## src/rtl/lsu_dcache_port_pkg.sv

```systemverilog
// Shared constants, size encodings and FSM states for the LSU data-cache port.
// Optional misalignment checking is enabled with LSU_MISALIGN_CHECK_EN.
package lsu_dcache_port_pkg;
  localparam int ADDR_W = 10;
  localparam int WIDX_W = 8;
  localparam int DATA_W = 32;

  localparam logic [1:0] SZ_BYTE = 2'b00;
  localparam logic [1:0] SZ_HALF = 2'b01;
  localparam logic [1:0] SZ_WORD = 2'b10;

  typedef enum logic [1:0] {
    ST_IDLE   = 2'd0,
    ST_ACCESS = 2'd1,
    ST_RESP   = 2'd2
  } state_t;

  // Size 2'b11 behaves as a word.
  function automatic logic is_misaligned(input logic [1:0] size, input logic [1:0] off);
    case (size)
      SZ_BYTE: is_misaligned = 1'b0;
      SZ_HALF: is_misaligned = off[0];
      default: is_misaligned = |off;
    endcase
  endfunction
endpackage

```

## src/rtl/lsu_lane_merge.sv

```systemverilog
// Little-endian lane extract/extend for loads and read-modify-write merge for stores.
// Offset bits below the access size are ignored, so half uses off[1] and word uses none.
module lsu_lane_merge
  import lsu_dcache_port_pkg::*;
(
  input  logic [1:0]        i_size,
  input  logic              i_signed,
  input  logic [1:0]        i_off,
  input  logic [DATA_W-1:0] i_rd,
  input  logic [DATA_W-1:0] i_wdata,
  output logic [DATA_W-1:0] o_load,
  output logic [DATA_W-1:0] o_merged
);
  logic [7:0]  w_byte;
  logic [15:0] w_half;

  always_comb begin
    o_load   = '0;
    o_merged = i_rd;
    w_byte   = i_rd[{i_off, 3'b000} +: 8];
    w_half   = i_off[1] ? i_rd[31:16] : i_rd[15:0];
    case (i_size)
      SZ_BYTE: begin
        o_load = {{24{i_signed & w_byte[7]}}, w_byte};
        o_merged[{i_off, 3'b000} +: 8] = i_wdata[7:0];
      end
      SZ_HALF: begin
        o_load = {{16{i_signed & w_half[15]}}, w_half};
        if (i_off[1]) o_merged[31:16] = i_wdata[15:0];
        else          o_merged[15:0]  = i_wdata[15:0];
      end
      default: begin
        o_load   = i_rd;
        o_merged = i_wdata;
      end
    endcase
  end
endmodule

```

## src/rtl/lsu_dcache_port.sv

```systemverilog
// Load/store port driving the word-addressed data cache: IDLE -> ACCESS -> RESP.
// Define LSU_MISALIGN_CHECK_EN to flag and suppress misaligned half/word accesses.
//
// Handshakes: a request transfers on a rising edge where i_req_valid && o_req_ready;
// a response transfers on a rising edge where o_resp_valid && i_resp_ready. The
// response outputs stay stable while o_resp_valid is high and not yet taken.
module lsu_dcache_port
  import lsu_dcache_port_pkg::*;
(
  input  logic              i_clk,
  input  logic              i_reset,
  input  logic              i_req_valid,
  output logic              o_req_ready,
  input  logic              i_req_we,
  input  logic [1:0]        i_req_size,
  input  logic              i_req_signed,
  input  logic [ADDR_W-1:0] i_req_addr,
  input  logic [DATA_W-1:0] i_req_wdata,
  output logic              o_resp_valid,
  input  logic              i_resp_ready,
  output logic [DATA_W-1:0] o_resp_rdata,
  output logic              o_resp_err,
  output logic [WIDX_W-1:0] o_dc_a,
  output logic              o_dc_we,
  output logic [DATA_W-1:0] o_dc_wd,
  input  logic [DATA_W-1:0] i_dc_rd,
  output state_t            o_state
);
  state_t              r_state, w_next;
  logic                r_we, r_signed, r_err;
  logic [1:0]          r_size;
  logic [ADDR_W-1:0]   r_addr;
  logic [DATA_W-1:0]   r_wdata, r_rdata;
  logic                w_mis, w_dc_we;
  logic [DATA_W-1:0]   w_load, w_merged;

`ifdef LSU_MISALIGN_CHECK_EN
  assign w_mis = is_misaligned(r_size, r_addr[1:0]);
`else
  assign w_mis = 1'b0;
`endif

  lsu_lane_merge u_lane_merge (
    .i_size   (r_size),
    .i_signed (r_signed),
    .i_off    (r_addr[1:0]),
    .i_rd     (i_dc_rd),
    .i_wdata  (r_wdata),
    .o_load   (w_load),
    .o_merged (w_merged)
  );

  always_comb begin
    w_next       = r_state;
    o_req_ready  = 1'b0;
    o_resp_valid = 1'b0;
    w_dc_we      = 1'b0;
    case (r_state)
      ST_IDLE: begin
        o_req_ready = 1'b1;
        if (i_req_valid) w_next = ST_ACCESS;
      end
      ST_ACCESS: begin
        w_dc_we = r_we & ~w_mis;
        w_next  = ST_RESP;
      end
      ST_RESP: begin
        o_resp_valid = 1'b1;
        if (i_resp_ready) w_next = ST_IDLE;
      end
      default: w_next = ST_IDLE;
    endcase
  end

  // Outside a store access the cache sees its own read data written back never.
  assign o_dc_a       = r_addr[ADDR_W-1:2];
  assign o_dc_we      = w_dc_we;
  assign o_dc_wd      = w_dc_we ? w_merged : i_dc_rd;
  assign o_resp_rdata = r_rdata;
  assign o_resp_err   = r_err;
  assign o_state      = r_state;

  always_ff @(posedge i_clk or posedge i_reset) begin
    if (i_reset) begin
      r_state  <= ST_IDLE;
      r_we     <= 1'b0;
      r_size   <= '0;
      r_signed <= 1'b0;
      r_addr   <= '0;
      r_wdata  <= '0;
      r_rdata  <= '0;
      r_err    <= 1'b0;
    end else begin
      r_state <= w_next;
      if (r_state == ST_IDLE && i_req_valid) begin
        r_we     <= i_req_we;
        r_size   <= i_req_size;
        r_signed <= i_req_signed;
        r_addr   <= i_req_addr;
        r_wdata  <= i_req_wdata;
      end
      if (r_state == ST_ACCESS) begin
        r_err   <= w_mis;
        r_rdata <= (!r_we && !w_mis) ? w_load : '0;
      end
    end
  end
endmodule

```

## config.mk

```make
export PLATFORM = ihp-sg13g2
export DESIGN_NAME = lsu_dcache_port
export DESIGN_NICKNAME = d
export VERILOG_FILES = /design/src/rtl/lsu_dcache_port_pkg.sv /design/src/rtl/lsu_lane_merge.sv /design/src/rtl/lsu_dcache_port.sv
export SDC_FILE = /design/constraint.sdc
export NUM_CORES = 1
export LEC_CHECK = 0
export BUFFER_PORTS_ARGS = -buffer_cell sg13g2_buf_1
export CORE_ASPECT_RATIO = 0.9
export CORE_MARGIN = 22
export CORE_UTILIZATION = 31
export DETAILED_ROUTE_END_ITERATION = 10
export PLACE_DENSITY = 0.5
export RECOVER_POWER = 25
export SLEW_MARGIN = 20
export SYNTH_ARGS = -nofsm -noshare
export SYNTH_HDL_FRONTEND = slang
export SYNTH_HIERARCHICAL = 1
export SYNTH_SLANG_ARGS = --single-unit
```

## constraint.sdc

```tcl
create_clock -name i_clk -period 2.7 [get_ports i_clk]
set_input_delay 0.54 -clock i_clk [delete_from_list [all_inputs] [get_ports i_clk]]
set_output_delay 0.54 -clock i_clk [all_outputs]
set_load 0.02 [all_outputs]
```

## ihp-sg13g2_excerpts/config.mk

```make
# Excerpt of ihp-sg13g2/config.mk
# A value set with ?= is a default, which the design's own settings replace.
export DONT_USE_CELLS += \
sg13g2_lgcp_1 \
sg13g2_sighold \
sg13g2_slgcp_1 \
sg13g2_dfrbp_2
export IO_PLACER_V ?= Metal2
export IO_PLACER_H ?= Metal3
export CORE_MARGIN ?= 17.5
export PLACE_DENSITY ?= 0.65
export MIN_ROUTING_LAYER    ?= Metal2
export MAX_ROUTING_LAYER    ?= Metal5
```

## ihp-sg13g2_excerpts/tech.lef

```lef
# Excerpt of ihp-sg13g2/lef/sg13g2_tech.lef
LAYER Metal2
  TYPE ROUTING ;
  DIRECTION VERTICAL ;
  PITCH 0.48 ;
  WIDTH 0.20 ;
END Metal2
LAYER Metal3
  TYPE ROUTING ;
  DIRECTION HORIZONTAL ;
  PITCH 0.42 ;
  WIDTH 0.20 ;
END Metal3
LAYER Metal4
  TYPE ROUTING ;
  DIRECTION VERTICAL ;
  PITCH 0.48 ;
  WIDTH 0.20 ;
END Metal4
LAYER Metal5
  TYPE ROUTING ;
  DIRECTION HORIZONTAL ;
  PITCH 0.42 ;
  WIDTH 0.20 ;
END Metal5
# Excerpt of ihp-sg13g2/lef/sg13g2_stdcell.lef
SITE CoreSite
  CLASS CORE ;
  SIZE 0.48 BY 3.78 ;
END CoreSite
```

## ihp-sg13g2_excerpts/setRC.tcl

```tcl
# Excerpt of ihp-sg13g2/setRC.tcl
# kohm/um and pF/um, for estimates until the routed wires are extracted.
set_layer_rc -layer Metal2 -resistance 2.53519E-03 -capacitance 1.69121E-04
set_layer_rc -layer Metal3 -resistance 1.54329E-03 -capacitance 1.82832E-04
set_layer_rc -layer Metal4 -resistance 6.31424E-04 -capacitance 1.66454E-04
set_layer_rc -layer Metal5 -resistance 6.84051E-04 -capacitance 8.57431E-05
set_wire_rc -signal -resistance 2.07259E-03 -capacitance 1.73072E-04
set_wire_rc -clock -resistance 2.48603E-03 -capacitance 1.44812E-04
```

## ihp-sg13g2_excerpts/cells.lib

```liberty
/* An excerpt, not the whole library; the values are those that the flow read. Cells: for some kinds
   of gate, the type with the most instances after synthesis of the first run. Some cells of the
   worst setup path after synthesis of the first run are included. Some of that path's arcs have
   their delay table, in full. Of an arc's conditions, only those that set its delay on the path are
   kept. The other tables are samples, cut to their first index points. Everything else is left out.
   */
/* ihp-sg13g2/lib/sg13g2_stdcell_typ_1p20V_25C.lib */
library (sg13g2_stdcell_typ_1p20V_25C) {
  delay_model : table_lookup;
  capacitive_load_unit (1,pf);
  leakage_power_unit : "1pW";
  time_unit : "1ns";
  voltage_unit : "1V";
  nom_temperature : 25;
  nom_voltage : 1.2;
  operating_conditions (sg13g2_stdcell_typ_1p20V_25C) {
    process : 1;
    temperature : 25;
    voltage : 1.2;
  }
  power_lut_template (POWER_7x7ds1) {
    variable_1 : input_transition_time;
    variable_2 : total_output_net_capacitance;
  }
  lu_table_template (TIMING_DELAY_7x7ds1) {
    variable_1 : input_net_transition;
    variable_2 : total_output_net_capacitance;
  }
  power_lut_template (passive_POWER_7x1ds1) {
    variable_1 : input_transition_time;
  }
  cell (sg13g2_a21o_1) {
    area : 12.7008;
    pin (X) {
      direction : "output";
      function : "((A1*A2)+B1)";
      max_capacitance : 0.3;
      timing () {
        related_pin : "A2";
        timing_sense : positive_unate;
        timing_type : combinational;
        when : "!B1";
        cell_rise (TIMING_DELAY_7x7ds1) {
          index_1 ("0.0186, 0.0966, 0.174, 0.3294, 0.6408, 1.263, 2.5074");
          index_2 ("0.001, 0.0234, 0.039, 0.0648, 0.108, 0.18, 0.3");
          values ( \
            "0.0846909, 0.155278, 0.199183, 0.271057, 0.390935, 0.59023, 0.922085", \
            "0.117911, 0.188922, 0.232824, 0.304773, 0.424575, 0.62442, 0.95584", \
            "0.142171, 0.214277, 0.258252, 0.330322, 0.450171, 0.649512, 0.981379", \
            "0.17877, 0.252846, 0.296815, 0.3688, 0.488619, 0.687889, 1.01985", \
            "0.232075, 0.311295, 0.355585, 0.427341, 0.546953, 0.74658, 1.07855", \
            "0.304253, 0.394796, 0.439326, 0.510855, 0.629981, 0.829792, 1.16153", \
            "0.400099, 0.509819, 0.556676, 0.629451, 0.749362, 0.949057, 1.28164" \
          );
        }
      }
    }
    pin (A1) {
      direction : "input";
      capacitance : 0.00271758;
      rise_capacitance : 0.00270998;
      fall_capacitance : 0.00272519;
    }
    pin (A2) {
      direction : "input";
      capacitance : 0.00280734;
      rise_capacitance : 0.00285139;
      fall_capacitance : 0.00276328;
    }
    pin (B1) {
      direction : "input";
      capacitance : 0.00263163;
      rise_capacitance : 0.00269596;
      fall_capacitance : 0.00256731;
    }
  }
  cell (sg13g2_a22oi_1) {
    area : 10.8486;
    cell_leakage_power : 138.865;
    pin (Y) {
      direction : "output";
      function : "!((A1*A2)+(B1*B2))";
      max_capacitance : 0.3;
    }
    pin (A1) {
      direction : "input";
      capacitance : 0.00310361;
      rise_capacitance : 0.00308057;
      fall_capacitance : 0.00312665;
    }
    pin (A2) {
      direction : "input";
      capacitance : 0.00309569;
      rise_capacitance : 0.00314706;
      fall_capacitance : 0.00304433;
    }
    pin (B1) {
      direction : "input";
      capacitance : 0.00303787;
      rise_capacitance : 0.00317505;
      fall_capacitance : 0.0029007;
    }
    pin (B2) {
      direction : "input";
      capacitance : 0.00301539;
      rise_capacitance : 0.00307879;
      fall_capacitance : 0.002952;
    }
  }
  cell (sg13g2_buf_4) {
    area : 14.5152;
    pin (X) {
      direction : "output";
      function : "A";
      max_capacitance : 1.2;
      timing () {
        related_pin : "A";
        timing_sense : positive_unate;
        timing_type : combinational;
        cell_rise (TIMING_DELAY_7x7ds1) {
          index_1 ("0.0186, 0.0966, 0.174, 0.3294, 0.6408, 1.263, 2.5074");
          index_2 ("0.001, 0.0936, 0.156, 0.2592, 0.432, 0.72, 1.2");
          values ( \
            "0.0708627, 0.146472, 0.190494, 0.262318, 0.382614, 0.582578, 0.915767", \
            "0.112562, 0.189354, 0.233147, 0.305124, 0.425221, 0.625319, 0.958699", \
            "0.142069, 0.221334, 0.264958, 0.336668, 0.456993, 0.657009, 0.989728", \
            "0.186016, 0.270647, 0.313167, 0.384914, 0.504516, 0.704125, 1.03711", \
            "0.250398, 0.343617, 0.387176, 0.458528, 0.576566, 0.774763, 1.10751", \
            "0.343592, 0.452729, 0.497676, 0.567669, 0.685707, 0.882699, 1.21466", \
            "0.476174, 0.609273, 0.659483, 0.731131, 0.84833, 1.04444, 1.3752" \
          );
        }
      }
    }
    pin (A) {
      direction : "input";
      capacitance : 0.00370215;
      rise_capacitance : 0.0038592;
      fall_capacitance : 0.00354511;
    }
  }
  cell (sg13g2_dfrbpq_1) {
    area : 48.9888;
    cell_leakage_power : 510.516;
    pin (Q) {
      direction : "output";
      function : "IQ";
      max_capacitance : 0.3;
      timing () {
        related_pin : "CLK";
        timing_sense : non_unate;
        timing_type : rising_edge;
        cell_rise (TIMING_DELAY_7x7ds1) {
          index_1 ("0.0186, 0.0966, 0.174, 0.3294, 0.6408, 1.263, 2.5074");
          index_2 ("0.001, 0.0234, 0.039, 0.0648, 0.108, 0.18, 0.3");
          values ( \
            "0.156312, 0.221556, 0.264872, 0.336742, 0.456284, 0.655461, 0.98727", \
            "0.193883, 0.259702, 0.303134, 0.374646, 0.494267, 0.693571, 1.02603", \
            "0.219552, 0.28525, 0.328671, 0.400172, 0.519756, 0.718981, 1.05283", \
            "0.258003, 0.323679, 0.367198, 0.438686, 0.558207, 0.75734, 1.0894", \
            "0.313349, 0.378983, 0.422406, 0.494019, 0.613563, 0.812697, 1.14462", \
            "0.389671, 0.455303, 0.498808, 0.570266, 0.689911, 0.889149, 1.22102", \
            "0.492522, 0.55849, 0.601935, 0.673454, 0.793027, 0.992345, 1.32417" \
          );
        }
      }
    }
    pin (CLK) {
      direction : "input";
      capacitance : 0.00276968;
      rise_capacitance : 0.00296935;
      fall_capacitance : 0.00253673;
      internal_power () {
        rise_power (passive_POWER_7x1ds1) {
          index_1 ("0.0186, 0.0966, 0.174");
          values ( \
            "0.0110468, 0.0106605, 0.0106869" \
          );
        }
      }
    }
    pin (D) {
      direction : "input";
      capacitance : 0.00141962;
      rise_capacitance : 0.00140953;
      fall_capacitance : 0.00142972;
    }
    pin (RESET_B) {
      direction : "input";
      capacitance : 0.00508666;
      rise_capacitance : 0.00509659;
      fall_capacitance : 0.00507838;
    }
    ff (IQ,IQN) {
      clear : "RESET_B'";
      clocked_on : "CLK";
      next_state : "D";
    }
  }
  cell (sg13g2_mux2_1) {
    area : 18.144;
    cell_leakage_power : 246.339;
    pin (X) {
      direction : "output";
      function : "(!S*A0)+(S*A1)";
      max_capacitance : 0.3;
      internal_power () {
        related_pin : "S";
        rise_power (POWER_7x7ds1) {
          index_1 ("0.0186, 0.0966, 0.174");
          index_2 ("0.001, 0.0234");
          values ( \
            "0.00907677, 0.00945737", \
            "0.00898543, 0.00934673", \
            "0.00895423, 0.00924473" \
          );
        }
      }
    }
    pin (A0) {
      direction : "input";
      capacitance : 0.00278055;
      rise_capacitance : 0.00282301;
      fall_capacitance : 0.00273808;
    }
    pin (A1) {
      direction : "input";
      capacitance : 0.00288461;
      rise_capacitance : 0.0029269;
      fall_capacitance : 0.00284232;
    }
    pin (S) {
      direction : "input";
      capacitance : 0.00505031;
      rise_capacitance : 0.00509659;
      fall_capacitance : 0.00500403;
    }
  }
  cell (sg13g2_nand2_1) {
    area : 7.2576;
    cell_leakage_power : 81.2456;
    pin (Y) {
      direction : "output";
      function : "!(A*B)";
      max_capacitance : 0.3;
    }
    pin (A) {
      direction : "input";
      capacitance : 0.00288593;
      rise_capacitance : 0.00292764;
      fall_capacitance : 0.00284422;
    }
    pin (B) {
      direction : "input";
      capacitance : 0.00297812;
      rise_capacitance : 0.00309603;
      fall_capacitance : 0.0028602;
    }
  }
  cell (sg13g2_o21ai_1) {
    area : 9.072;
    cell_leakage_power : 126.64;
    pin (Y) {
      direction : "output";
      function : "!((A1+A2)*B1)";
      max_capacitance : 0.3;
    }
    pin (A1) {
      direction : "input";
      capacitance : 0.00337155;
      rise_capacitance : 0.00346418;
      fall_capacitance : 0.00327892;
    }
    pin (A2) {
      direction : "input";
      capacitance : 0.0033406;
      rise_capacitance : 0.00352754;
      fall_capacitance : 0.00315366;
    }
    pin (B1) {
      direction : "input";
      capacitance : 0.00320963;
      rise_capacitance : 0.00329962;
      fall_capacitance : 0.00311964;
    }
  }
}
```

==> After elaboration in Yosys (flattened, before gate mapping) <==
Cells that the tools add are included.
{ "totals": {"ram_bits": 0, "out_inout_bits": 78, "regBits": 80, "word_cells": 36, "rom_bits": 0, "in_bits": 82, "mem_count": 0, "latchBits": 0} }
{ "classes": {"shift": 3, "n_mul": 0, "n_reduce_logical": 4, "bitwise_logic": 2, "add_sub_neg": 1, "eq_ne": 5, "div_mod_pow": 0, "magnitude_cmp": 0, "n_mux": 14} }
{ "ops": {"columns": ["operator", "count"], "rows": [
  ["case mux 32 bit (2 select lines)", 2],
  ["2-to-1 mux 32 bit", 2],
  ["2-to-1 mux 16 bit", 3],
  ["bitwise mux 32 bit", 1],
  ["variable shift 8 x 7 -> 32 bit (first input constant)", 1],
  ["variable part select 32 x 6 -> 8 bit", 1],
  ["variable part select 8 x 7 -> 32 bit", 1],
  ["negator 5 -> 7 bit", 1],
  ["case mux 2 bit (3 select lines)", 1],
  ["== test 2 x 1 -> 1 bit (second input constant)", 2],
  ["logical NOT 2 bit", 2],
  ["2-to-1 mux 2 bit", 2],
  ["inequality test 2 bit (second input constant)", 2],
  ["2-to-1 mux 1 bit", 3],
  ["bitwise AND 1 bit", 2],
  ["== test 2 bit (second input constant)", 1],
  ["AND reduction 2 bit", 1],
  ["logical AND 1 bit", 1]
]} }

==> Longest topological paths before layout <==
Gate-level depths: netlist of the first run.
{ "logic_depth": {"depth_word": 5, "ltp_mapped": 8, "mapped_depth_nobuf": 6} }

==> By module <==
Netlist of the first run, hierarchy kept.
{ "modules_own_cells": {"columns": ["module", "area_per_inst_um2", "n_inst", "cells_per_inst", "seq_area_each_um2"], "rows": [
  ["lsu_dcache_port", 6615.3, 1, 293, 3919.1],
  ["lsu_lane_merge", 2346.1, 1, 218, 0.0]
]} }

==> Worst setup path before layout of the first run <==
OpenSTA, ideal clock, no wires.
{ "synth_timing": {"kind": "reg2out", "startpoint": "register r_size[0]", "endpoint": "output port o_dc_wd[0]", "stages_incl_launch_ff": 7, "t_arrival_ns": 0.931, "t_required_ns": 2.160, "slack_ns": 1.229, "path_buffers": 2, "path_cell_list": "dfrbpq_1 -> nand2b_2 -> buf_8 -> a21o_1 -> buf_4 -> mux2_1 -> mux2_1"} }
{ "synth_via": {"elab_chain_cells": 3, "word_cells_on_any_way": 4, "classes_between": "eq/ne: 1; mux: 2; reduce/logical: 1"} }
{ "synth_rtl": {"columns": ["item", "line", "text"], "rows": [
  ["start, declared", "lsu_dcache_port.sv:31", "logic [1:0] r_size;"],
  ["start signal, assigned", "lsu_dcache_port.sv:97", "r_size <= i_req_size;"],
  ["== test 2 x 1 -> 1 bit or logical NOT 2 bit (tied branches)", "lsu_lane_merge.sv:22", "case (i_size)"],
  ["case mux 32 bit (2 select lines) *", "lsu_lane_merge.sv:22", null],
  ["net w_merged[0]", "lsu_dcache_port.sv:35", "logic [DATA_W-1:0] w_load, w_merged;"],
  ["2-to-1 mux 32 bit *", "lsu_dcache_port.sv:78", "assign o_dc_wd = w_dc_we ? w_merged : i_dc_rd;"],
  ["end, declared", "lsu_dcache_port.sv:25", "output logic [DATA_W-1:0] o_dc_wd,"]
]} }
Mark *: on every way through the listed nets, which the timed path passes. The rest lies on a longest branch.

==> Worst setup path after layout of the first run <==
{ "layout_timing": {"startpoint": "register r_addr[1]", "endpoint": "output port o_dc_wd[2]"} }
{ "layout_via": {"elab_chain_cells": 5, "word_cells_on_any_way": 7, "classes_between": "add/sub: 1; shift: 2; mux: 4"} }
{ "layout_rtl": {"columns": ["item", "line", "text"], "rows": [
  ["start, declared", "lsu_dcache_port.sv:32", "logic [ADDR_W-1:0] r_addr;"],
  ["start signal, assigned", "lsu_dcache_port.sv:99", "r_addr <= i_req_addr;"],
  ["negator 5 -> 7 bit", "lsu_lane_merge.sv:25", "o_merged[{i_off, 3'b000} +: 8] = i_wdata[7:0];"],
  ["variable part select 8 x 7 -> 32 bit or variable shift 8 x 7 -> 32 bit (tied branches)", "lsu_lane_merge.sv:25", null],
  ["bitwise mux 32 bit", "lsu_lane_merge.sv:25", null],
  ["case mux 32 bit (2 select lines) *", "lsu_lane_merge.sv:22", null],
  ["net w_merged[2]", "lsu_dcache_port.sv:35", null],
  ["2-to-1 mux 32 bit *", "lsu_dcache_port.sv:78", null]
]} }
Marked as above.

==> The excerpt's cells in the synthesized netlist of the first run <==
{ "synth_cells_by_type": {"columns": ["cell_type", "count", "total_area_um2"], "rows": [
  ["mux2_1", 112, 2032.1],
  ["nand2_1", 98, 711.2],
  ["dfrbpq_1", 80, 3919.1],
  ["a22oi_1", 46, 499.0],
  ["o21ai_1", 41, 372.0],
  ["buf_4", 5, 72.6],
  ["a21o_1", 2, 25.4],
  ["types not in the excerpt (22)", 127, 1330.0],
  ["total", 511, 8961.4]
]} }

==> Worst setup path after synthesis of the first run, arc by arc <==
OpenSTA, ideal clock, no wires.
{ "synth_launch": {"kind": "reg2out", "launch_clock_arrival_ns": 0.0000} }
{ "synth_arcs": {"columns": ["cell_type", "arc", "edges", "input_transition_ns", "output_load_pF", "cell_delay_ns", "out_arrival_ns"], "rows": [
  ["dfrbpq_1", "CLK to Q", "rise to rise", 0.0000, 0.0126, 0.1812, 0.1812],
  ["nand2b_2", "A_N to Y", "rise to rise", 0.0619, 0.0147, 0.1102, 0.2915],
  ["buf_8", "A to X", "rise to rise", 0.0485, 0.0616, 0.0942, 0.3857],
  ["a21o_1", "A2 to X", "rise to rise", 0.0448, 0.0039, 0.1049, 0.4906],
  ["buf_4", "A to X", "rise to rise", 0.0321, 0.0423, 0.1119, 0.6024],
  ["mux2_1", "S to X", "rise to fall", 0.0587, 0.0027, 0.1609, 0.7633],
  ["mux2_1", "A0 to X", "fall to fall", 0.0352, 0.0200, 0.1673, 0.9306]
]} }
{ "synth_path_end": {"t_arrival_ns": 0.9306, "t_required_ns": 2.1600, "slack_ns": 1.2294} }

==> summary.md, run 1 <==
| Metric | Value |
|---|---|
| Setup TNS | `0 ns` |
| Ports | `160` |
| Area taken by multi-input logic gates | `4390 µm²` |
| Fin. Hold Viols | `0` |
| Reg2reg start | `r_addr[1]` |
| Setup CP Type | `flip-flop to output port` |
| Buffers on Ports | `158` |
| Die Wd | `223 µm` |
| Synth top area share | `0.437` |
| Reg-to-Reg End | `o_resp_rdata[14]` |
| Crit start category | `flip-flop` |
| Rel. slew slack | `0.798` |
| Max_cap viols | `0` |
| Worst EP required | `2.16 ns` |
| Initial Util | `0.315` |
| DR WL/cell | `35.5 µm` |
| Clock slew at reported path FFs | `0.03 ns` |
| Main flop type after synthesis | `dfrbpq_1` |
| Fmax | `0.446 GHz` |
| Root Buffer | `buf_8` |
| Number of global-route vias before repair | `4,610` |
| Post-synth cell types | `29` |
| Routed Antenna Nets | `0` |
| Cell-internal power | `0.00440 W` |
| Clock power share | `0.197` |
| Combinational power share | `0.393` |
| Worst hold path stage count | `2` |
| Worst vdd ir | `11,000 µV` |
| Sequential power share | `0.410` |
| Final period utilization | `0.831` |
| First-pass GRT wire length | `35,800 µm` |
| Number of hold buffers added after cts | `0` |
| Most Frequent Cell on Critical Path | `buf_1` |
| Die H | `205 µm` |
| Core area | `28,400 µm²` |
| Most frequent cells in the layout | `218 x buf_1, 112 x mux2_1, 99 x nand2_1` |
| Switch Pwr | `0.00203 W` |
| Worst-Margin Slew | `0.506 ns` |
| Hold worst-path end | `o_resp_rdata[5]` |
| Die area | `45,800 µm²` |
| Core Util, Final | `0.376` |
| Drt drc | `0` |
| Flop and latch count out of synthesis | `80` |
| Syn Nets | `593` |
| Min Tclk post-route | `2.24 ns` |
| Seq/Total Area, Yosys | `0.437` |
| Post-synthesis cell area | `8960 µm²` |
| Via count | `4,310` |
| Worst hold slack | `0.278 ns` |
| Worst reg2reg path depth | `9` |
| Status | `complete, but fails checks` |
| Max FO, Critical Path | `8` |
| GR Overflow Total | `0` |
| Initial antenna violation count | `0` |
| Synth Area per Inst | `17.5 µm²` |
| Worst stage delay on the critical path | `0.22 ns` |
| Pin count of the biggest net entering global routing | `17` |
| Pwr per Cell Area | `602 nW/µm²` |
| Yosys warns | `4` |
| Filler Cells Inserted | `1,844` |
| Worst hold path type | `flip-flop to flip-flop` |
| Crit path max-delay cell type | `dfrbpq_1` |
| Share of post-route cells with drive strength above 1 | `0.0372` |
| CP Capture Type | `output port` |
| Max-fanout violation count | `1` |
| Failing checks | `max-fanout violations` |
| TritonCTS buffer count | `17` |
| Pre-antenna DRT Iters | `4` |
| Clock Tree Buf Depth | `2` |
| GP Congestion | `0.542` |
| Cell chain of the critical path | `inv_1, buf_1, a21o_1, buf_1, mux2_1, mux2_1, buf_1` |
| Number of vias per cell | `6.17` |
| CTS Sinks | `80` |
| Leakage | `1170 nW` |
| Drt total wl | `24,800 µm` |
| Top cells by area, synth | `dfrbpq_1 44%, mux2_1 23%, nand2_1 7.9%` |
| Sequential Area | `3920 µm²` |
| Detailed Place HPWL | `21,000 µm` |
| Number of H-tree levels | `4` |
| Sw frac | `0.316` |
| 1st-iter DRT viols | `229` |
| Biggest area consumer among synthesized cells | `dfrbpq_1` |
| GRT Overall Usage | `0.0719` |
| Layout area overhead | `19.2%` |
| Nets@finish | `783` |
| FF-to-FF setup slack | `1.03 ns` |
| Setup bufs post-CTS | `0` |
| Syn Inst Count | `511` |
| Num rows | `42` |
| Most common cell after layout, fill and taps aside | `buf_1` |
| # Taps | `0` |
| HP Start | `o_resp_rdata[5]` |
| Crit path arrival time | `1.70 ns` |
| N_diodes | `0` |
| Final setup fails | `0` |
| Worst Skew | `0.0125 ns` |
| CTS-repair resized insts | `0` |
| Final slew viol count | `0` |
| CTS tree | `built` |
| Worst-skew pair later-pin latency | `0.31 ns` |
| RSZ-0062 raised after global routing | `false` |
==> per-stage QoR <==
stage / area, µm² / worst slack (ns) / power, W / cells
2_1_floorplan: 8960 / 0.564 / 0.00459 / 511
3_3_place_gp: 9940 / 0.828 / 0.00517 / 682
3_5_place_dp: 9940 / 0.776 / 0.00521 / 682
4_1_cts: 10700 / 0.443 / 0.00650 / 699
5_1_grt: 10700 / 0.358 / 0.00680 / 699
6_report: 10700 / 0.456 / 0.00643 / 699
==> worst max path at each step <==
stage / start / end / slack (ns)
floorplan: i_reset / o_resp_rdata[0] / 0.56
global placement: r_addr[1] / o_dc_wd[2] / 0.83
detailed placement: r_addr[1] / o_dc_wd[2] / 0.78
CTS: r_addr[1] / o_dc_wd[2] / 0.44
global route: r_addr[1] / o_dc_wd[2] / 0.36
finish: r_addr[1] / o_dc_wd[2] / 0.46
==> Yosys cell counts, types with 5 or more instances <==
master / instances
buf_1: 21
nand2b_1: 41
nand3_1: 7
buf_2: 15
inv_1: 5
mux2_1: 112
nand2_1: 98
buf_4: 5
a22oi_1: 46
dfrbpq_1: 80
o21ai_1: 41
nor2b_1: 11
==> routing by layer <==
layer   track usage  wire length (µm)  vias to the layer above
Metal5            0                 0                        -
Metal4      0.00195               702                        0
Metal3        0.120             11600                       84
Metal2        0.172             12500                     2008
Metal1            -                 -                     2218
==> power by group through the flow <==
stage,Sequential (W),Clock (W),Combinational (W)
after detailed placement,0.00266,0,0.00255
after global routing,0.00270,0.00134,0.00276
after CTS,0.00265,0.00129,0.00255
after floorplan,0.00266,0,0.00193
final,0.00264,0.00127,0.00252
after global placement,0.00266,0,0.00252
==> cell families after synthesis <==
| logic type | after synthesis | share of synthesized area |
|---|---|---|
| AND/OR/NAND/NOR | 173 | 0.159 |
| flip-flops | 80 | 0.437 |
| AO/OA/AOI/OAI | 92 | 0.104 |
| multiplexers | 112 | 0.227 |
| other | 1 | 0.000810 |
| buffers and inverters | 53 | 0.0715 |
==> worst max-delay path, delay by kind of cell (launching register included) <==
family                 cells  cell delay (ns)
DFF                        1             0.22
AOI/OAI and AO/OA          1             0.17
muxes                      2             0.36
buffers and inverters      4             0.66
==> sequential cells by signal (all words and copies together) (netlist names) <==
signal,count
o_resp_rdata,32
o_state,2
r_addr,10
r_signed,1
r_size,2
r_wdata,32
r_we,1
==> cell type report <==
cell class,instances,share of cell area
clock buffers,17,0.0701
inverters,5,0.00255
multi-input cells,377,0.411
flip-flops and latches,80,0.367
tie cells,1,0.000679
repair buffers,219,0.149
Note: power is estimated with default switching activity, not from simulation.
==> inputs of run 2 (changes only) <==
--- a/config.mk
+++ b/config.mk
@@ -5,12 +5,13 @@
 export SDC_FILE = /design/constraint.sdc
 export NUM_CORES = 1
 export LEC_CHECK = 0
+export ABC_AREA = 1
 export BUFFER_PORTS_ARGS = -buffer_cell sg13g2_buf_1
 export CORE_ASPECT_RATIO = 0.9
 export CORE_MARGIN = 22
 export CORE_UTILIZATION = 31
 export DETAILED_ROUTE_END_ITERATION = 10
-export PLACE_DENSITY = 0.5
+export PLACE_DENSITY = 0.51
 export RECOVER_POWER = 25
 export SLEW_MARGIN = 20
 export SYNTH_ARGS = -nofsm -noshare
==> constraint.sdc (replaced) <==
create_clock -name i_clk -period 1.9 [get_ports i_clk]
set_input_delay 0.38 -clock i_clk [delete_from_list [all_inputs] [get_ports i_clk]]
set_output_delay 0.38 -clock i_clk [all_outputs]
set_load 0.02 [all_outputs]
==> run 2 against run 1 <==
First-iteration DRC count fell by 1.7%. Synthesized area is 3.9% higher. Design area increased by 6.6%. Via count rose by 25%. Count of clock-buffer cells in the layout is the same. Non-clock buffer count is 38 higher. The run still ends with max-fanout violations unresolved. Largest power group unchanged.
==> summary.md, run 2 <==
| Metric | Value |
|---|---|
| GP Congestion | `0.542 (about the same)` |
| Most common cell in the synthesized netlist | `nand2_1 (was mux2_1)` |
| Pwr per Cell Area | `760 nW/µm² (was 602 nW/µm²)` |
| DR WL/cell | `29.4 µm (was 35.5 µm)` |
| Detailed Place HPWL | `23,200 µm (was 21,000 µm)` |
| Final WS setup | `0.112 ns (was 0.456 ns)` |
| Pre-CTS WS | `0.244 ns (was 0.776 ns)` |
| Drt drc | `0 (unchanged)` |
| Worst-skew pair later-pin latency | `0.30 ns (was 0.31 ns)` |
| Failing checks | `max-fanout violations (unchanged)` |
| Ports | `160 (unchanged)` |
| Die Wd | `227 µm (was 223 µm)` |
| Max-fanout violation count | `1 (unchanged)` |
| Fmax | `0.559 GHz` |
| Syn Nets | `814 (was 593)` |
| Synth Area per Inst | `12.7 µm² (was 17.5 µm²)` |
| Worst-Margin Slew | `0.234 ns (was 0.506 ns)` |
| Syn Inst Count | `732 (was 511)` |
| XOR/XNOR share of the synthesized area | `0 (unchanged)` |
| # Taps | `0 (unchanged)` |
| Mux cell area share after synthesis | `0.0136 (was 0.227)` |
| Inst Count DP | `920 (was 682)` |
| CTS Sinks | `80 (unchanged)` |
| Buffers on Ports | `158 (unchanged)` |
| Clock slew at reported path FFs | `0.03 ns (about the same)` |
| Via count | `5,401 (was 4,310)` |
| TritonCTS buffer count | `17 (unchanged)` |
| Flop and latch count out of synthesis | `80 (unchanged)` |
| CTS tree | `built (unchanged)` |
| Worst hold path type | `primary input to flip-flop (was flip-flop to flip-flop)` |
| GR Overflow Total | `0 (unchanged)` |
| Setup CP Type | `flip-flop to output port (unchanged)` |
| Post-synth top cells | `329 x nand2_1, 111 x nand3_1, 80 x dfrbpq_1 (was 112 x mux2_1, 98 x nand2_1, 80 x dfrbpq_1)` |
| Number of global-route vias before repair | `5,633 (was 4,610)` |
| Max FO, Critical Path | `7 (was 8)` |
| Clock Tree Buf Depth | `2 (unchanged)` |
| Initial antenna violation count | `0 (unchanged)` |
| Nets@finish | `1,028 (was 783)` |
| Rel. slew slack | `0.907 (was 0.798)` |
| GRT Overall Usage | `0.0788 (was 0.0719)` |
| Main flop type after synthesis | `dfrbpq_1 (unchanged)` |
| Min Tclk post-route | `1.79 ns` |
| Die area | `47,200 µm² (was 45,800 µm²)` |
| Share of post-route cells with drive strength above 1 | `0.0508 (was 0.0372)` |
| Fin. Hold Viols | `0 (unchanged)` |
| Pin count of the biggest net entering global routing | `17 (unchanged)` |
| CP Capture Type | `output port (unchanged)` |
| Simple-gate share of the synthesized area | `0.396 (was 0.159)` |
| Largest family of logic cells by synthesized area | `simple AND/OR/NAND/NOR gates (was multiplexers)` |
| Num rows | `43 (was 42)` |
| Worst Skew | `0.00737 ns (was 0.0125 ns)` |
| Drt total wl | `27,800 µm (was 24,800 µm)` |
| Initial Util | `0.314 (was 0.315)` |
| RSZ-0062 raised after global routing | `false (unchanged)` |
| Die H | `208 µm (was 205 µm)` |
| Worst hold slack | `0.247 ns (was 0.278 ns)` |
| Root Buffer | `buf_8 (unchanged)` |
| Final period utilization | `0.941` |
| Max_cap viols | `0 (unchanged)` |
| Final slew viol count | `0 (unchanged)` |
| Worst EP required | `1.52 ns (was 2.16 ns)` |
| Top cells by area, synth | `dfrbpq_1 42%, nand2_1 26%, nand3_1 11% (was dfrbpq_1 44%, mux2_1 23%, nand2_1 7.9%)` |
| Routed Antenna Nets | `0 (unchanged)` |
| Final non-filler cell area | `11,400 µm² (was 10,700 µm²)` |
| Non-Filler Instances | `944 (was 699)` |
| Compound-Gate Fraction of Synth Area | `0.0839 (was 0.104)` |
| Seq/Total Area, Yosys | `0.421 (was 0.437)` |
| First-pass GRT wire length | `40,400 µm (was 35,800 µm)` |
| Status | `complete, but fails checks (unchanged)` |
| Core area | `29,600 µm² (was 28,400 µm²)` |
| Post-placement cell area | `10,500 µm² (was 9940 µm²)` |
| N_diodes | `0 (unchanged)` |
| Final setup fails | `0 (unchanged)` |
| Most common cell after layout, fill and taps aside | `nand2_1 (was buf_1)` |
| 1st-iter DRT viols | `225 (was 229)` |
| Leakage | `1170 nW (about the same)` |
| Synth top area share | `0.421 (was 0.437)` |
| Pre-antenna DRT Iters | `5 (was 4)` |
| Layout area overhead | `22.3% (was 19.2%)` |
| Number of hold buffers added after cts | `0 (unchanged)` |
| Number of H-tree levels | `4 (unchanged)` |
| Crit start category | `flip-flop (unchanged)` |
| Post-synth cell types | `23 (was 29)` |
| Setup TNS | `0 ns (unchanged)` |
| Crit path arrival time | `1.41 ns (was 1.70 ns)` |
| Biggest area consumer among synthesized cells | `dfrbpq_1 (unchanged)` |
| Worst vdd ir | `37,600 µV (was 11,000 µV)` |
| Post-synthesis cell area | `9310 µm² (was 8960 µm²)` |
| Most frequent cells in the layout | `329 x nand2_1, 243 x buf_1, 111 x nand3_1 (was 218 x buf_1, 112 x mux2_1, 99 x nand2_1)` |
| Number of vias per cell | `5.72 (was 6.17)` |
| Yosys warns | `4 (unchanged)` |
==> run 2: cell types whose count changed after synthesis, moves of 6 or more <==
cell / before / now
nand2b_1: 41 / 5
nand2_1: 98 / 329
mux2_1: 112 / 7
o21ai_1: 41 / 52
nor2b_1: 11 / 1
buf_4: 5 / 11
nand3_1: 7 / 111
nand4_1: 0 / 7
a22oi_1: 46 / 19
inv_1: 5 / 28
buf_2: 15 / 24
nor2_1: 2 / 8
==> run 2: path summary, 6_finish.rpt <==
path / from / end / slack [ns] / depth (start not counted)
worst max-delay path: r_addr[1] / o_dc_wd[9] / 0.11 / 9
worst min-delay path: i_req_wdata[12] / r_wdata[12] / 0.25 / 3
worst max register to register: r_addr[1] / o_resp_rdata[18] / 0.53 / 9
max in group asynchronous: i_reset / r_wdata[23] / 0.93 / 4
worst min register to register: r_addr[6] / r_addr[6] / 0.28 / 2
min in group asynchronous: i_reset / o_resp_rdata[7] / 0.43 / 2
==> run 2: metrics by stage <==
step	total power [W]	utilization
after global placement	0.00682	0.356
final	0.00866	0.384
after detailed placement	0.00682	0.356
after floorplan	0.00577	-
after CTS	0.00868	0.381
after global routing	0.00923	0.384
==> run 2: critical path, stage by stage (launching register included) <==
cell	delay (ns)
dfrbpq_1	0.22
inv_2	0.08
nand2_1	0.11
nor2_2	0.11
buf_4	0.13
a22oi_1	0.08
o21ai_1	0.08
nand3_1	0.10
nand2_1	0.05
buf_1	0.13
==> run 2: where the power goes <==
part           switching (W)  internal, W  total (W)
Sequential          0.000406      0.00324    0.00364
Clock               0.000560      0.00126    0.00182
Combinational        0.00209      0.00110    0.00320
Total                0.00306      0.00560    0.00866
==> run 2: area by class of cell <==
| type | count | area, µm² |
|---|---|---|
| Fill cell | 2038 | 18300 |
| Multi-Input combinational cell | 558 | 4610 |
| Sequential cell | 80 | 3920 |
| Timing Repair Buffer | 257 | 1920 |
| Clock buffer | 17 | 749 |
| Inverter | 31 | 178 |
| Tie cell | 1 | 7.26 |
==> run 2: kinds of logic (layout without fill, tap and decap cells) <==
kind of cell           Yosys count  count (layout)
AOI/OAI and AO/OA               80              80
buffers and inverters           93             305
DFF                             80              80
muxes                            7               7
other                            1               1
and+or+nand+nor                471             471
==> run 2: per-layer routing <==
metal | routed length (µm) | global-route usage
Metal4 | 1020 | 0.00419
Metal5 | 5 | 0
Metal2 | 13100 | 0.176
Metal3 | 13600 | 0.139
==> run 2: repair_timing <==
action / in CTS / in global routing
setup endpoints to repair: 7 / 32
setup buffers: 0 / 7
pin swaps: 0 / 4
gates resized for setup: 3 / 11
==> inputs of run 3 (changes only) <==
--- a/config.mk
+++ b/config.mk
@@ -5,13 +5,13 @@
 export SDC_FILE = /design/constraint.sdc
 export NUM_CORES = 1
 export LEC_CHECK = 0
-export ABC_AREA = 1
 export BUFFER_PORTS_ARGS = -buffer_cell sg13g2_buf_1
 export CORE_ASPECT_RATIO = 0.9
 export CORE_MARGIN = 22
 export CORE_UTILIZATION = 31
 export DETAILED_ROUTE_END_ITERATION = 10
-export PLACE_DENSITY = 0.51
+export HOLD_SLACK_MARGIN = 0.05
+export PLACE_DENSITY = 0.52
 export RECOVER_POWER = 25
 export SLEW_MARGIN = 20
 export SYNTH_ARGS = -nofsm -noshare
==> run 3 against run 2 <==
The flow still finishes with violations (max-fanout violations). Sequential cell count did not move. Count of clock-buffer cells in the layout is the same. Core utilization barely moved. Worst hold slack better by 0.018 ns. Design area down 4.2%. Global-route usage fell by 0.53 points. Register-to-register slack lost 0.15 ns. Critical endpoint is now o_dc_wd[20]. Largest cell class unchanged. Largest power group is now combinational cells.
==> summary.md, run 3 (synthesized netlist as in run 1, its figures left out) <==
| Metric | Value |
|---|---|
| First-pass GRT wire length | `36,600 µm (was 40,400 µm)` |
| Worst hold path type | `primary input to flip-flop (unchanged)` |
| Final non-filler cell area | `10,900 µm² (was 11,400 µm²)` |
| Crit start category | `flip-flop (unchanged)` |
| Worst vdd ir | `23,500 µV (was 37,600 µV)` |
| Wire length on Metal2 | `12,700 µm (was 13,100 µm)` |
| Initial antenna violation count | `0 (unchanged)` |
| Pwr per Cell Area | `854 nW/µm² (was 760 nW/µm²)` |
| Final period utilization | `0.950 (was 0.941)` |
| Worst hold slack | `0.265 ns (was 0.247 ns)` |
| Number of H-tree levels | `4 (unchanged)` |
| RSZ-0062 raised after global routing | `false (unchanged)` |
| Final slew viol count | `0 (unchanged)` |
| Fmax | `0.554 GHz (was 0.559 GHz)` |
| Via count | `4,400 (was 5,401)` |
| Ports | `160 (unchanged)` |
| 1st-iter DRT viols | `228 (was 225)` |
| Worst hold path stage count | `2 (was 3)` |
| Reg2reg start | `r_addr[1] (unchanged)` |
| Routed Antenna Nets | `0 (unchanged)` |
| Fin. Hold Viols | `0 (unchanged)` |
| Worst-Margin Slew | `0.330 ns (was 0.234 ns)` |
| Setup CP Type | `flip-flop to output port (unchanged)` |
| Max_cap viols | `0 (unchanged)` |
| Rel. slew slack | `0.869 (was 0.907)` |
| Filler Cells Inserted | `1,844 (was 2,038)` |
| Max-fanout violation count | `1 (unchanged)` |
| Worst reg2reg path depth | `9 (unchanged)` |
| Max FO, Critical Path | `8 (was 7)` |
| Core area | `28,400 µm² (was 29,600 µm²)` |
| Top sig layer | `Metal4 (was Metal5)` |
| Share of post-route cells with drive strength above 1 | `0.0587 (was 0.0508)` |
| Die area | `45,800 µm² (was 47,200 µm²)` |
| Die Wd | `223 µm (was 227 µm)` |
| GR Overflow Total | `0 (unchanged)` |
| Pre-antenna DRT Iters | `4 (was 5)` |
| HP Start | `i_req_wdata[19] (was i_req_wdata[12])` |
| Buffers on Ports | `158 (unchanged)` |
| Layout area overhead | `21.7% (was 22.3%)` |
| # Taps | `0 (unchanged)` |
| GP Congestion | `0.546 (was 0.542)` |
| GRT Overall Usage | `0.0735 (was 0.0788)` |
| CP Capture Type | `output port (unchanged)` |
| Failing checks | `max-fanout violations (unchanged)` |
| Min Tclk post-route | `1.80 ns (was 1.79 ns)` |
| Detailed Place HPWL | `21,200 µm (was 23,200 µm)` |
| Setup TNS | `0 ns (unchanged)` |
| WL Metal4 | `616 µm (was 1020 µm)` |
| Num rows | `42 (was 43)` |
| Worst-skew pair later-pin latency | `0.30 ns (about the same)` |
| Nets@finish | `800 (was 1,028)` |
| Core Util, Final | `0.384 (about the same)` |
| N_diodes | `0 (unchanged)` |
| Die H | `205 µm (was 208 µm)` |
| Pin count of the biggest net entering global routing | `17 (unchanged)` |
| FF-to-FF setup slack | `0.38 ns (was 0.53 ns)` |
| Drt drc | `0 (unchanged)` |
| Crit path arrival time | `1.42 ns (was 1.41 ns)` |
| Clock Tree Buf Depth | `2 (unchanged)` |
| Initial Util | `0.315 (was 0.314)` |
| Number of global-route vias before repair | `4,684 (was 5,633)` |
| Number of vias per cell | `6.15 (was 5.72)` |
| Reg-to-Reg End | `o_resp_rdata[12] (was o_resp_rdata[18])` |
| Hold worst-path end | `r_wdata[19] (was r_wdata[12])` |
| Clock slew at reported path FFs | `0.03 ns (about the same)` |
| Drt total wl | `25,100 µm (was 27,800 µm)` |
| Final setup fails | `0 (unchanged)` |
| TritonCTS buffer count | `17 (unchanged)` |
| Leakage | `1150 nW (was 1170 nW)` |
| Most frequent cells in the layout | `222 x buf_1, 112 x mux2_1, 99 x nand2_1 (was 329 x nand2_1, 243 x buf_1, 111 x nand3_1)` |
| CTS tree | `built (unchanged)` |
| Most common cell after layout, fill and taps aside | `buf_1 (was nand2_1)` |
| DR WL/cell | `35.1 µm (was 29.4 µm)` |
| Post-placement cell area | `10,000 µm² (was 10,500 µm²)` |
| Status | `complete, but fails checks (unchanged)` |
| Root Buffer | `buf_8 (unchanged)` |
| Worst Skew | `0.00666 ns (was 0.00737 ns)` |
| Metal3 Wirelength | `11,900 µm (was 13,600 µm)` |
| Worst EP required | `1.52 ns (about the same)` |
| CTS Sinks | `80 (unchanged)` |
[run 3: cell count changes in the layout (fill, tap and decap cells not counted), moves of 7 or more]
| cell | delta |
|---|---|
| nand2_1 | -230 |
| mux2_1 | +105 |
| nand3_1 | -104 |
| nand2b_1 | +36 |
| a22oi_1 | +27 |
| inv_1 | -23 |
| buf_1 | -21 |
| o21ai_1 | -11 |
| nor2b_1 | +10 |
| nand4_1 | -7 |
[run 3: report_power, final]
part / internal [W] / switching [W] / total [W]
sequential: 0.00336 / 0.000395 / 0.00375
combinational: 0.00177 / 0.00200 / 0.00377
clock: 0.00126 / 0.000536 / 0.00180
[run 3: stage by stage]
step | instances | setup WS (ns) | total power, W
after floorplan | 511 | 0.589 | 0.00652
after global routing | 716 | 0.00806 | 0.00986
final | 716 | 0.0958 | 0.00932
after global placement | 689 | 0.332 | 0.00743
after CTS | 706 | 0.00185 | 0.00929
after detailed placement | 689 | 0.315 | 0.00747
[run 3: what timing repair did]
action	in CTS	in global routing
pin swaps	0	5
endpoints found under the setup margin	5	26
resized for setup	2	5
setup buffers	0	10
hold buffers	0	0
[run 3: how the worst max path moves through the flow]
stage	cells after the start	start	end	slack, ns
finish	6	r_size[1]	o_dc_wd[20]	0.1
global route	8	r_size[1]	o_dc_wd[25]	0.008
CTS	6	r_size[1]	o_dc_wd[20]	0.002
detailed placement	8	r_size[1]	o_dc_wd[26]	0.31
global placement	6	r_size[1]	o_dc_wd[19]	0.33
floorplan	6	r_size[0]	o_dc_wd[0]	0.59
[run 3: area by class of cell]
type	count	area [µm²]	area share
inverter	5	27.2	0.00249
timing repair buffer	236	1810	0.166
tie	1	7.26	0.000665
sequential	80	3920	0.359
clock buffer	17	749	0.0687
multi-input combinational	377	4400	0.403
[run 3: critical path, cell delays in order, from the launching register on]
cell      delay, ns
dfrbpq_2       0.25
buf_8          0.11
buf_1          0.17
buf_1          0.18
mux2_1         0.18
mux2_1         0.12
buf_1          0.12
[run 3: metal layers]
layer | vias to the layer above | track usage
Metal4 | 0 | 0
Metal5 | - | 0
Metal3 | 108 | 0.125
Metal2 | 2037 | 0.175
Metal1 | 2255 | -
